$ cat src/rtl/writeback_generator_pkg.sv
// Shared types, widths and RV32I load encodings for the write-back stage.
package writeback_generator_pkg;

    localparam int unsigned DATA_W     = 32;
    localparam int unsigned REG_ADDR_W = 5;
    localparam int unsigned FUNCT3_W   = 3;
    localparam int unsigned OFF_W      = 2;
    localparam int unsigned BYTE_W     = 8;
    localparam int unsigned HALF_W     = 16;

    localparam logic ENABLE  = 1'b1;
    localparam logic DISABLE = 1'b0;

    // RV32I load funct3 codes; anything not listed behaves as LW.
    typedef enum logic [FUNCT3_W-1:0] {
        FUNCT3_LB  = 3'b000,
        FUNCT3_LH  = 3'b001,
        FUNCT3_LW  = 3'b010,
        FUNCT3_LBU = 3'b100,
        FUNCT3_LHU = 3'b101
    } load_funct3_e;

    // Register-file write presented to the register file and forwarding network.
    typedef struct packed {
        logic [DATA_W-1:0]     data;
        logic [REG_ADDR_W-1:0] rd;
        logic                  we;
    } wb_write_t;

    // Extend a byte to the datapath width; sign-extends when is_signed is set.
    function automatic logic [DATA_W-1:0] extend_byte(input logic [BYTE_W-1:0] value,
                                                      input logic              is_signed);
        logic fill;
        fill = is_signed & value[BYTE_W-1];
        return {{(DATA_W-BYTE_W){fill}}, value};
    endfunction

    // Extend a halfword to the datapath width; sign-extends when is_signed is set.
    function automatic logic [DATA_W-1:0] extend_half(input logic [HALF_W-1:0] value,
                                                      input logic              is_signed);
        logic fill;
        fill = is_signed & value[HALF_W-1];
        return {{(DATA_W-HALF_W){fill}}, value};
    endfunction

endpackage

$ cat src/rtl/writeback_generator_load_extender.sv
// Extracts and extends the loaded byte/half/word from an aligned memory word
// and flags addresses that are misaligned for the access width.
module writeback_generator_load_extender
    import writeback_generator_pkg::*;
(
    input  logic [DATA_W-1:0]   mem_r_data,
    input  logic [OFF_W-1:0]    off,
    input  logic [FUNCT3_W-1:0] load_funct3,
    output logic [DATA_W-1:0]   data,
    output logic                misaligned
);

    logic [BYTE_W-1:0] byte_sel;
    logic [HALF_W-1:0] half_sel;
    logic [DATA_W-1:0] data_raw;

    // Little-endian byte lane selection.
    always_comb begin
        byte_sel = mem_r_data[BYTE_W-1:0];
        case (off)
            2'd0:    byte_sel = mem_r_data[7:0];
            2'd1:    byte_sel = mem_r_data[15:8];
            2'd2:    byte_sel = mem_r_data[23:16];
            default: byte_sel = mem_r_data[31:24];
        endcase
    end

    // Halfword lane selection; off[0] only matters for alignment.
    always_comb begin
        half_sel = off[1] ? mem_r_data[31:16] : mem_r_data[15:0];
    end

    // Width decode, extension and alignment check.
    always_comb begin
        data_raw   = mem_r_data;
        misaligned = DISABLE;
        case (load_funct3)
            FUNCT3_LB:  data_raw = extend_byte(byte_sel, ENABLE);
            FUNCT3_LBU: data_raw = extend_byte(byte_sel, DISABLE);
            FUNCT3_LH: begin
                data_raw   = extend_half(half_sel, ENABLE);
                misaligned = off[0];
            end
            FUNCT3_LHU: begin
                data_raw   = extend_half(half_sel, DISABLE);
                misaligned = off[0];
            end
            default: begin
                data_raw   = mem_r_data;
                misaligned = (off != 2'd0);
            end
        endcase
    end

    // A misaligned load never produces data.
    always_comb begin
        data = misaligned ? '0 : data_raw;
    end

endmodule

$ cat src/rtl/writeback_generator.sv
// Write-back stage: selects ALU result or extended load data, qualifies the
// register-file write enable and registers the final write.
module writeback_generator
    import writeback_generator_pkg::*;
#(
    parameter int unsigned XLEN = 32
) (
    input  logic                  clk,
    input  logic                  rst,
    input  logic                  is_load,
    input  logic [XLEN-1:0]       mem_r_data,
    input  logic [XLEN-1:0]       alu_result,
    input  logic [FUNCT3_W-1:0]   load_funct3,
    input  logic [REG_ADDR_W-1:0] rd_addr,
    input  logic                  reg_we,
    output logic [XLEN-1:0]       writeback_data,
    output logic                  misaligned,
    output logic [XLEN-1:0]       wb_data_q,
    output logic [REG_ADDR_W-1:0] wb_rd_q,
    output logic                  wb_we_q
);

    logic [DATA_W-1:0] load_data;
    logic              load_misaligned;
    logic              we_eff;
    wb_write_t         wb_d;
    wb_write_t         wb_q;

    writeback_generator_load_extender u_load_extender (
        .mem_r_data  (mem_r_data),
        .off         (alu_result[OFF_W-1:0]),
        .load_funct3 (load_funct3),
        .data        (load_data),
        .misaligned  (load_misaligned)
    );

    // Result select; non-loads pass the ALU result through untouched.
    always_comb begin
        writeback_data = alu_result;
        misaligned     = DISABLE;
        if (is_load == ENABLE) begin
            writeback_data = load_data;
            misaligned     = load_misaligned;
        end
    end

    // Effective enable: drop misaligned loads and any write to x0.
    always_comb begin
        we_eff = reg_we & ~misaligned & (rd_addr != '0);
    end

    // Next write payload; data and rd load every cycle, we_eff qualifies them.
    always_comb begin
        wb_d      = '0;
        wb_d.data = writeback_data;
        wb_d.rd   = rd_addr;
        wb_d.we   = we_eff;
    end

    // Output register; reset drops any in-flight write.
    always_ff @(posedge clk or posedge rst) begin
        if (rst) begin
            wb_q <= '0;
        end else begin
            wb_q <= wb_d;
        end
    end

    // Registered outputs.
    always_comb begin
        wb_data_q = wb_q.data;
        wb_rd_q   = wb_q.rd;
        wb_we_q   = wb_q.we;
    end

endmodule

$ cat config.mk
export PLATFORM = asap7
export DESIGN_NAME = writeback_generator
export DESIGN_NICKNAME = d
export VERILOG_FILES = /design/src/rtl/writeback_generator_pkg.sv /design/src/rtl/writeback_generator_load_extender.sv /design/src/rtl/writeback_generator.sv
export SDC_FILE = /design/constraint.sdc
export NUM_CORES = 1
export LEC_CHECK = 0
export ABC_AREA = 1
export ABC_CLOCK_PERIOD_IN_PS = 210
export CORE_MARGIN = 1
export CORE_UTILIZATION = 40
export CORNER = BC
export DETAILED_ROUTE_END_ITERATION = 10
export DONT_BUFFER_PORTS = 1
export HOLD_SLACK_MARGIN = 12.0
export PLACE_DENSITY = 0.57
export SLEW_MARGIN = 10
export SYNTH_ARGS = -nofsm -noshare
export SYNTH_HDL_FRONTEND = slang
export SYNTH_SLANG_ARGS = --single-unit
$ cat constraint.sdc
# times in ps, capacitances in fF
create_clock -name clk -period 210 [get_ports clk]
set_input_delay 21 -clock clk [delete_from_list [all_inputs] [get_ports clk]]
set_output_delay 21 -clock clk [all_outputs]
set_load 0.5 [all_outputs]
**After elaboration in Yosys (flattened, before gate mapping)**

Cells that the tools add are included.

- Output and inout bits: 71
- Bits in read-only memories: 0
- Bits in writable memories: 0
- Bits in latches: 0
- Memories: 0
- Word-level logic and storage cells: 24
- Register bits after elaboration: 38

- Bitwise gates (word level): 3
- Mux-type cells: 7
- Multipliers: 0
- Reductions and logical operators: 6
- Shifts and indexed selects: 0
- Eq/ne operators: 5
- $add $sub $neg: 0
- $lt $le $gt $ge: 0
- Div/mod/pow operators: 0

Operators with widths:

| kind | count |
|---|---|
| $pmux W32 S4 | 1 |
| $mux W32 | 2 |
| $pmux W8 S3 | 1 |
| $mux W16 | 1 |
| $eq A3 B3 Y1 const B | 2 |
| $reduce_bool A5 Y1 | 1 |
| $reduce_or A2 Y1 | 2 |
| $eq A3 B1 Y1 const B | 1 |
| $logic_not A3 Y1 | 1 |
| $and A1 B1 Y1 | 2 |
| $eq A2 B1 Y1 const B | 1 |
| $eq A2 B2 Y1 const B | 1 |
| $logic_not A2 Y1 | 1 |
| $pmux W1 S2 | 1 |
| $reduce_bool A2 Y1 | 1 |
| $mux W1 | 1 |
| $not A1 Y1 | 1 |

**Depth between registers and ports, before layout**

Gate-level depths: netlist of run 1.

- Depth in word-level cells: 7
- Mapped depth: 10

**Cells and area by module**

Synthesis of run 1 repeated with hierarchy kept, for this count alone.

- Cells, all modules: 315
- Area total of the unflattened synthesis: 39.264 um2

Modules (own cells, without submodules):

| module | sequential area each (um2) | cells each | area each (um2) | instances |
|---|---|---|---|---|
| writeback_generator | 14.405 | 155 | 23.576 | 1 |
| writeback_generator_load_extender | 0.000 | 160 | 15.688 | 1 |

**Least setup slack after synthesis of run 1**

OpenSTA, ideal clock, no wires.

- Path type: input -> output
- Start: input load_funct3[0]
- End: output writeback_data[21]
- Stages: 8
- Slack: 32.2 ps
- Arrival time: 156.8 ps
- Cells stage by stage: BUFx2 > NAND2x2 > NOR2x2 > NAND2x1 > OAI21x1 > BUFx6f > OAI21x1 > NAND2x2

- Word-level cells in the longest chain between the ends: 5
- Elaborated cells on any way between the ends: 10
- Those cells by class: 3 x eq/ne; 4 x mux; 3 x reduce/logical

Ends and longest elaborated chain:

| what | line | source |
|---|---|---|
| start, declared | writeback_generator.sv:13 | `input logic [FUNCT3_W-1:0] load_funct3,` |
| $eq A3 B3 Y1, or another cell as far along | writeback_generator_load_extender.sv:37 | `case (load_funct3)` |
| $reduce_or A2 Y1 (no source line) | - |  |
| $pmux W1 S2 | writeback_generator_load_extender.sv:37 |  |
| $mux W32 (*) | writeback_generator_load_extender.sv:57 | `data = misaligned ? '0 : data_raw;` |
| $mux W32 (*) | writeback_generator.sv:41 | `if (is_load == ENABLE) begin` |
| end, declared | writeback_generator.sv:16 | `output logic [XLEN-1:0] writeback_data,` |

Mark *: on every way between the ends. The rest lies on a longest branch, timed or not.

**Final worst setup path of run 1**

- Start: input alu_result[1]
- End: output writeback_data[25]

- Word-level cells in the longest chain between the ends: 5
- Elaborated cells on any way between the ends: 10
- Those cells by class: 2 x eq/ne; 6 x mux; 2 x reduce/logical

Ends and longest elaborated chain:

| what | line | source |
|---|---|---|
| start, declared | writeback_generator.sv:12 | `input logic [XLEN-1:0] alu_result,` |
| $eq A2 B2 Y1, or another cell as far along | writeback_generator_load_extender.sv:20 | `case (off)` |
| $pmux W8 S3 | writeback_generator_load_extender.sv:20 |  |
| $pmux W32 S4 | writeback_generator_load_extender.sv:37 |  |
| $mux W32 (*) | writeback_generator_load_extender.sv:57 |  |
| $mux W32 (*) | writeback_generator.sv:41 |  |

Marked as above.

==> results of run 1 <==
-- metrics by stage --
stage	instances	area, um2	power (W)	setup slack (ps)	utilization [%]
2_1_floorplan	324	39.2	0.000394	32.2	-
6_report	558	52.9	0.000655	7.72	57.9
3_3_place_gp	384	39.9	0.000392	40.9	43.7
3_5_place_dp	384	39.9	0.000393	40.5	43.7
5_1_grt	558	52.9	0.000682	0.952	57.9
4_1_cts	495	48.3	0.000630	10.6	52.9
-- cell families after synthesis --
kind of cell	count (synthesis)	share of synthesized area, %
compound gates	80	24.7
buf+inv	70	11.7
flops	38	38.3
other cells	1	0.116
simple gates	98	25.2
-- sequential cells by signal (all words and copies together), names as in the netlist --
signal     cells
wb_rd_q        5
wb_data_q     32
wb_we_q        1
-- critical path: cells and delay by family --
kind	cells	cell delay (ps)
compound gates	2	40
simple gates	3	43
buf+inv	3	66
-- area by class of cell --
type,count,area [um2]
flip-flops and latches,38,14.4
tie cells,38,1.66
inverters,56,2.65
well taps,70,2.04
multi-input cells,178,18.8
clock buffers,8,0.846
repair buffers,170,12.5
fillers,538,38.4
-- where the power goes --
part | switching (W) | internal [W] | leakage, nW
clock | 0.0000906 | 0.0000918 | 0.641
combinational | 0.000125 | 0.000111 | 21.6
sequential | 0.00000660 | 0.000230 | 4.34
-- worst max-delay path by stage --
| stage | startpoint | end | slack, ps | cells after the start |
|---|---|---|---|---|
| floorplan | load_funct3[0] | writeback_data[21] | 32 | 8 |
| global placement | load_funct3[1] | writeback_data[27] | 41 | 8 |
| detailed placement | load_funct3[1] | writeback_data[30] | 40 | 8 |
| CTS | alu_result[1] | writeback_data[30] | 11 | 9 |
| global route | alu_result[1] | writeback_data[27] | 1 | 9 |
| finish | alu_result[1] | writeback_data[25] | 8 | 8 |
-- layer usage --
layer	track usage (%)	share of wire, %	vias up
M7	0	0	-
M6	0	0	0
M5	5.14	8.2	0
M4	5.38	12	85
M3	17.3	48	220
M2	16.0	31	1661
M1	-	-	1244
-- layout by cell type (no fill, tap or decap) --
cell type    Yosys  layout
BUFx8            0       1
INVx8            1       1
INVx3            2       2
BUFx2            7     172
BUFx6f           4       1
NOR2x2           3       3
BUFx12           0       1
NOR3x1           1       1
NAND2x1         46      46
OA21x2           6       6
INVx1           52      52
AO21x1           7       7
INVx4            1       1
OAI21x1         40      40
NOR2x1          10      10
OAI22x1          9       9
NAND2x2         11      11
AND2x2          25      25
AND3x1           1       1
TIEHIx1          1      38
OR4x1            1       1
BUFx3            0       3
AOI21x1         18      18
DFFASRHQNx1     38      38
==> metrics, run 1 <==
status=completed; Critical-path top delay cell=OA21x2; Relative slew margins=71.3%; Pwr per Cell Area=12400 nW/um2; Min-Delay Path Depth=4; CTS resizes=0; total of max-cap violations=0; Final ANT Viol Nets=0; die footprint=137 um2; DIE HEIGHT=11.7 um; routed len/inst=1.88 um; ys flop type=DFFASRHQNx1; maximum vdd drop=3.17 mV; placement row count=35; routed wire length=1.05 mm; Setup crit start kind=input pin; largest net degree at the start of global routing=39; synth warn=1; RSZ-0062 raised after global routing=no; Initial DRT Pass Iterations=2; clock sinks=38; GR Overflow Total=0; asr flop ratio synth=100%; Worst-path clk slew=25 ps; layout cell share with drive strength beyond 1=46.5%; Syn Inst Count=287; Final setup violation count=0; hold path endpoint=wb_data_q[7]$_DFF_PP0_; top-count cell post-synth=INVx1; DRT iter0 DRCs=29; DR WL M3=503 um; CTS tree=built; die width=11.7 um; Max FO, Critical Path=14; Global Route Usage Sum=8.86%; maximum clock path buffer count=2; CP required=189 ps; via count=3210; CP Data Arrival Time=181 ps; synthesized area=37.6 um2; HPWL after DPL=748 um; global-route wire length before repair=1.51 mm; PortBufs=0; Layout area overhead=40.6%; Mean Syn Cell Area=0.131 um2; largest cells by area after synthesis=DFFASRHQNx1 38%, OAI21x1 12%, NAND2x1 11%; # hold bufs at CTS=103; TritonCTS buffer count=5; HP Start=load_funct3[0]; ANT cells=0; Max H-tree Level=2; hold_ws=12.6 ps; commonest cells in the synthesized netlist=52 x INVx1, 46 x NAND2x1, 40 x OAI21x1; NumNets Final=563; Tmin final=202 ps; Crit. End Element=output port; routed wl M4=131 um; share of the synthesized area in the top cell type=38.3%; Ports=147; Crit path largest cell delay=24 ps; M2 WL=329 um; Leak=26.5 nW; Yosys cell types=23; sequential area share after synthesis=38.3%; #FFs+latches synth=38; max-slew violations=0; CTS Root Cell=BUFx2; Hold Crit Class=input pin to flip-flop; Final Hold Fails=0; CORE AREA=91.3 um2; Starting Density=41.2%; crit path cell chain=BUFx2 > INVx4 > OA21x2 > NOR2x1 > NOR2x2 > BUFx6f > OAI21x1 > NAND2x2; routability cong.=0.547; post-route setup TNS=0 ps; cell taking the most area after synthesis=DFFASRHQNx1; Tightest Pin Transition=91.9 ps; Period Utilization, post-route=96.3%; Peak Freq=4940 MHz; Setup Buffers After CTS=0; vias in the first global route=3063; Via density=5.75; DRC violation count after routing=0; critical setup path kind=input pin to output port
(Power assumes the default switching activity.)
==> inputs of run 2 (changes only) <==
--- a/constraint.sdc
+++ b/constraint.sdc
@@ -4,2 +4,2 @@
 set_output_delay 21 -clock clk [all_outputs]
-set_load 0.5 [all_outputs]
+set_load 5 [all_outputs]
==> run 2 against run 1 <==
Net effect:
- fmax up 13%
- wire length down 7.5%
- largest power group is now combinational logic
- count of clock-buffer cells in the layout unchanged
- sequential share of layout area up 1.6 points
- cell area down 5.6%
- clock power about the same
- first-iteration DRC count down 14%
- non-clock buffer count down 40
- critical path depth down 1
- cell count down 7.2%
- die area unchanged
- flip-flop and latch count unchanged
==> metrics, run 2 (synthesis gave the netlist of run 1 again) <==
Period Utilization, post-route=85.2%; DRC violation count after routing=0; NumNets Final=523; commonest non-fill, non-tap cell in the layout=BUFx2; Hold Crit Class=input pin to flip-flop; Min-Delay Path Depth=4; maximum clock path buffer count=2; Switching Power=0.000284 W; Max FO, Critical Path=13; CTS Root Cell=BUFx2; Final Hold Fails=0; RSZ-0062 raised after global routing=no; routability cong.=0.543; Largest register FFs=32; Crit. End Element=output port; GR Overflow Total=0; Ports=147; CTS resizes=0; Final ANT Viol Nets=0; die width=11.7 um; PortBufs=0; vias in the first global route=2978; register area=14.4 um2; Setup crit start kind=input pin; maximum vdd drop=3.59 mV; Relative slew margins=71.0%; status=completed; Critical-path top delay cell=BUFx3; Sequential Power Share=33.6%; HP Start=load_funct3[1]; DRT iter0 DRCs=25; Tmin final=179 ps; final core utilization=54.7%; HPWL after DPL=749 um; clock sinks=38; Comb pwr share=40.6%; Setup WS post-layout=31.1 ps; total of max-cap violations=0; Initial DRT Pass Iterations=2; hold path endpoint=wb_data_q[1]$_DFF_PP0_; Crit path largest cell delay=26 ps; CTS tree=built; Clock power frac=25.8%; Area after DPL=40.0 um2; Internal=0.000420 W; CP required=189 ps; critical setup path kind=input pin to output port; Pwr Total=0.000704 W; DIE HEIGHT=11.7 um; Pwr per Cell Area=14100 nW/um2; switching share of total power=40.3%; fill cell count=527; Layout area overhead=32.8%; global-route wire length before repair=1.47 mm; Via density=5.74; placement row count=35; routed len/inst=1.87 um; Global Route Usage Sum=8.64%; Peak Freq=5590 MHz; largest net degree at the start of global routing=39; max-slew violations=0; Worst-path clk slew=27 ps; ANT cells=0; crit path cell chain=INVx4 > OA21x2 > NOR2x1 > NOR2x2 > BUFx3 > OAI21x1 > NAND2x2; die footprint=137 um2; cell area after layout=49.9 um2; Final setup violation count=0; post-route setup TNS=0 ps; via count=2972; layout cell share with drive strength beyond 1=41.7%; Max H-tree Level=2; TritonCTS buffer count=5; Place WS=35.8 ps; commonest non-fill, non-tap cells in the layout=131 x BUFx2, 52 x INVx1, 46 x NAND2x1; Leak=24.7 nW; Tightest Pin Transition=92.8 ps; CORE AREA=91.3 um2; CP Data Arrival Time=158 ps; Starting Density=41.2%; routed wire length=971 um; area of the multi-input gates=18.8 um2
-- run 2: changes by cell type in the layout (fill, tap and decap cells not counted), sizes merged --
cell	delta
BUF	-40
-- run 2: repair_timing --
action,in CTS,in global routing
hold endpoints to repair,76,47
hold buffers,102,23
setup buffers,0,0
endpoints found under the setup margin,0,0
-- run 2: worst max-delay path: cells and delay by family --
kind | cells | cell delay (ps)
buffers and inverters | 2 | 41
AO/OA/AOI/OAI | 2 | 40
AND/OR/NAND/NOR | 3 | 45
-- run 2: through the flow --
stage                     std cells  hold WS (ps)
final                           518          12.9
after global routing            518          12.8
after CTS                       495         -21.8
after detailed placement        385          11.1
after global placement          385          11.1
after floorplan                 324          11.0
-- run 2: worst max-delay path by stage --
stage / from / endpoint / cells past startpoint
3_5_place_dp: alu_result[1] / writeback_data[29] / 7
5_1_grt: alu_result[1] / writeback_data[24] / 7
6_report: alu_result[1] / writeback_data[24] / 7
4_1_cts: load_funct3[1] / writeback_data[24] / 8
2_1_floorplan: load_funct3[0] / writeback_data[21] / 8
3_3_place_gp: alu_result[1] / writeback_data[30] / 7
-- run 2: power groups by stage --
stage	sequential, W	clock, W	combinational (W)
3_5_place_dp	0.000243	0	0.000223
3_3_place_gp	0.000242	0	0.000222
2_1_floorplan	0.000242	0	0.000225
5_1_grt	0.000238	0.000194	0.000299
4_1_cts	0.000236	0.000187	0.000277
6_report	0.000236	0.000182	0.000286
-- run 2: layout make-up --
| class | instances | share of cell area, % |
|---|---|---|
| clock buffer | 8 | 1.69 |
| inverter | 56 | 5.31 |
| multi-input combinational | 178 | 37.6 |
| sequential | 38 | 28.8 |
| tap | 70 | 4.09 |
| tie | 38 | 3.33 |
| timing repair buffer | 130 | 19.1 |
-- run 2: layer usage --
layer	wire (um)	track usage (%)	vias to the layer above
M3	436	16.8	203
M6	0	0	0
M5	102	4.81	2
M2	290	15.9	1514
M4	142	5.20	89
M7	0	0	-
M1	-	-	1164
==> inputs of run 3 (changes only) <==
PLACE_DENSITY = unset   (was 0.57)
PLACE_DENSITY_LB_ADDON = 0.05   (was unset)
==> run 3 against run 2 <==
Net effect:
- non-clock buffer count did not move
- worst setup slack got worse by 3.9 ps
- sequential power barely moved
- total power rose by 2.2%
- critical path depth rose by 1
- largest cell class unchanged
- combinational power barely moved
- cell count did not move
- sequential share of layout area barely moved
- flip-flop and latch count did not move
- fmax fell by 2.1%
==> metrics, run 3 (synthesis gave the netlist of run 1 again) <==
layout cell share with drive strength beyond 1=41.7%; Crit. End Element=output port; Max FO, Critical Path=10; Via density=5.74; DIE HEIGHT=11.7 um; Layout area overhead=32.9%; Comb pwr share=39.8%; ANT cells=0; commonest non-fill, non-tap cell in the layout=BUFx2; crit path cell chain=BUFx2 > INVx3 > OA21x2 > NOR2x1 > NOR2x2 > BUFx3 > OAI21x1 > NAND2x2; Leak=24.9 nW; Pwr Total=0.000719 W; die width=11.7 um; RSZ-0062 raised after global routing=no; critical setup path kind=input pin to output port; commonest non-fill, non-tap cells in the layout=129 x BUFx2, 52 x INVx1, 46 x NAND2x1; GR peak layer=M3; clock sinks=38; NumNets Final=523; Final Hold Fails=0; area of the multi-input gates=18.8 um2; maximum vdd drop=3.79 mV; TritonCTS buffer count=5; Ports=147; DRC violation count after routing=0; Critical-path top delay cell=BUFx3; routed len/inst=1.92 um; GR Overflow Total=0; HPWL after DPL=757 um; routed wire length=997 um; switching share of total power=40.5%; Max H-tree Level=2; hold_ws=13.0 ps; status=completed; placement row count=35; Pwr per Cell Area=14400 nW/um2; Min-Delay Path Depth=4; Area after DPL=40.1 um2; cell area after layout=50.0 um2; largest net degree at the start of global routing=39; Hold Crit Class=input pin to flip-flop; DRT iter0 DRCs=35; Internal=0.000428 W; CTS tree=built; Tmin final=183 ps; global-route wire length before repair=1.52 mm; Tightest Pin Transition=92.0 ps; Largest register FFs=32; Final ANT Viol Nets=0; Relative slew margins=71.3%; Setup crit start kind=input pin; Worst-path clk slew=27 ps; CTS resizes=0; register area=14.4 um2; vias in the first global route=3089; Final setup violation count=0; post-route setup TNS=0 ps; die footprint=137 um2; Clock power frac=27.3%; Sequential Power Share=32.9%; GR Util M2=16.4%; CP Data Arrival Time=162 ps; Period Utilization, post-route=87.1%; CORE AREA=91.3 um2; hold path endpoint=wb_data_q[15]$_DFF_PP0_; CTS Root Cell=BUFx2; via count=2975; Starting Density=41.2%; Switching Power=0.000291 W; PortBufs=0; max-slew violations=0; maximum clock path buffer count=2; HP Start=alu_result[15]; routability cong.=0.567; Initial DRT Pass Iterations=3; M4 Use GR=5.23%; Global Route Usage Sum=8.88%; CP required=189 ps; Peak Freq=5470 MHz; Crit path largest cell delay=26 ps; M3 usage=16.7%; total of max-cap violations=0; fill cell count=559
[run 3: cell count changes in the layout (fill, tap and decap cells not counted)]
cell / change
BUFx2: -2
BUFx12: +1
BUFx3: +1
BUFx8: -1
INVx3: +1
[run 3: layer usage]
metal	part of all wire [%]	vias to the layer above	wire length, um
M1	-	1164	-
M2	31	1500	305
M3	44	212	434
M4	14	99	139
M5	12	0	118
M6	0	0	0
M7	0	-	0
[run 3: per-stage QoR]
stage               cells  utilization [%]  setup WS [ps]
global placement      386             43.9           36.4
detailed placement    386             43.9           34.1
finish                518             54.7           27.2
global route          518             54.7           22.3
floorplan             324                -           25.7
CTS                   496             53.0           35.1
[run 3: final cells by class]
cell class / instances / share of cell area (%)
clock buffer: 7 / 1.66
clock inverter: 1 / 0.146
inverter: 56 / 5.31
multi-input combinational: 178 / 37.6
sequential: 38 / 28.8
tap: 70 / 4.08
tie: 38 / 3.32
timing repair buffer: 130 / 19.1
[run 3: worst max-delay path: cells and delay by family]
| family | cells | cell delay, ps |
|---|---|---|
| buffers and inverters | 3 | 50 |
| AO/OA/AOI/OAI | 2 | 38 |
| AND/OR/NAND/NOR | 3 | 45 |
[run 3: power groups by stage]
stage	Sequential (W)	Clock [W]	Combinational, W
6_report	0.000237	0.000196	0.000286
5_1_grt	0.000238	0.000208	0.000299
4_1_cts	0.000237	0.000199	0.000279
3_5_place_dp	0.000243	0	0.000224
3_3_place_gp	0.000243	0	0.000223
2_1_floorplan	0.000242	0	0.000225
[run 3: worst max-delay path by stage]
stage | start | endpoint | slack [ps] | cells after the start
floorplan | load_funct3[0] | writeback_data[21] | 26 | 8
global placement | alu_result[1] | writeback_data[30] | 36 | 7
detailed placement | alu_result[1] | writeback_data[23] | 34 | 7
CTS | alu_result[1] | writeback_data[23] | 35 | 7
global route | alu_result[0] | writeback_data[30] | 22 | 8
finish | alu_result[0] | writeback_data[30] | 27 | 8
[run 3: timing repair]
action                                 CTS  global route
hold buffers                           102            22
setup buffers                            0             0
endpoints found under the hold margin   76            46
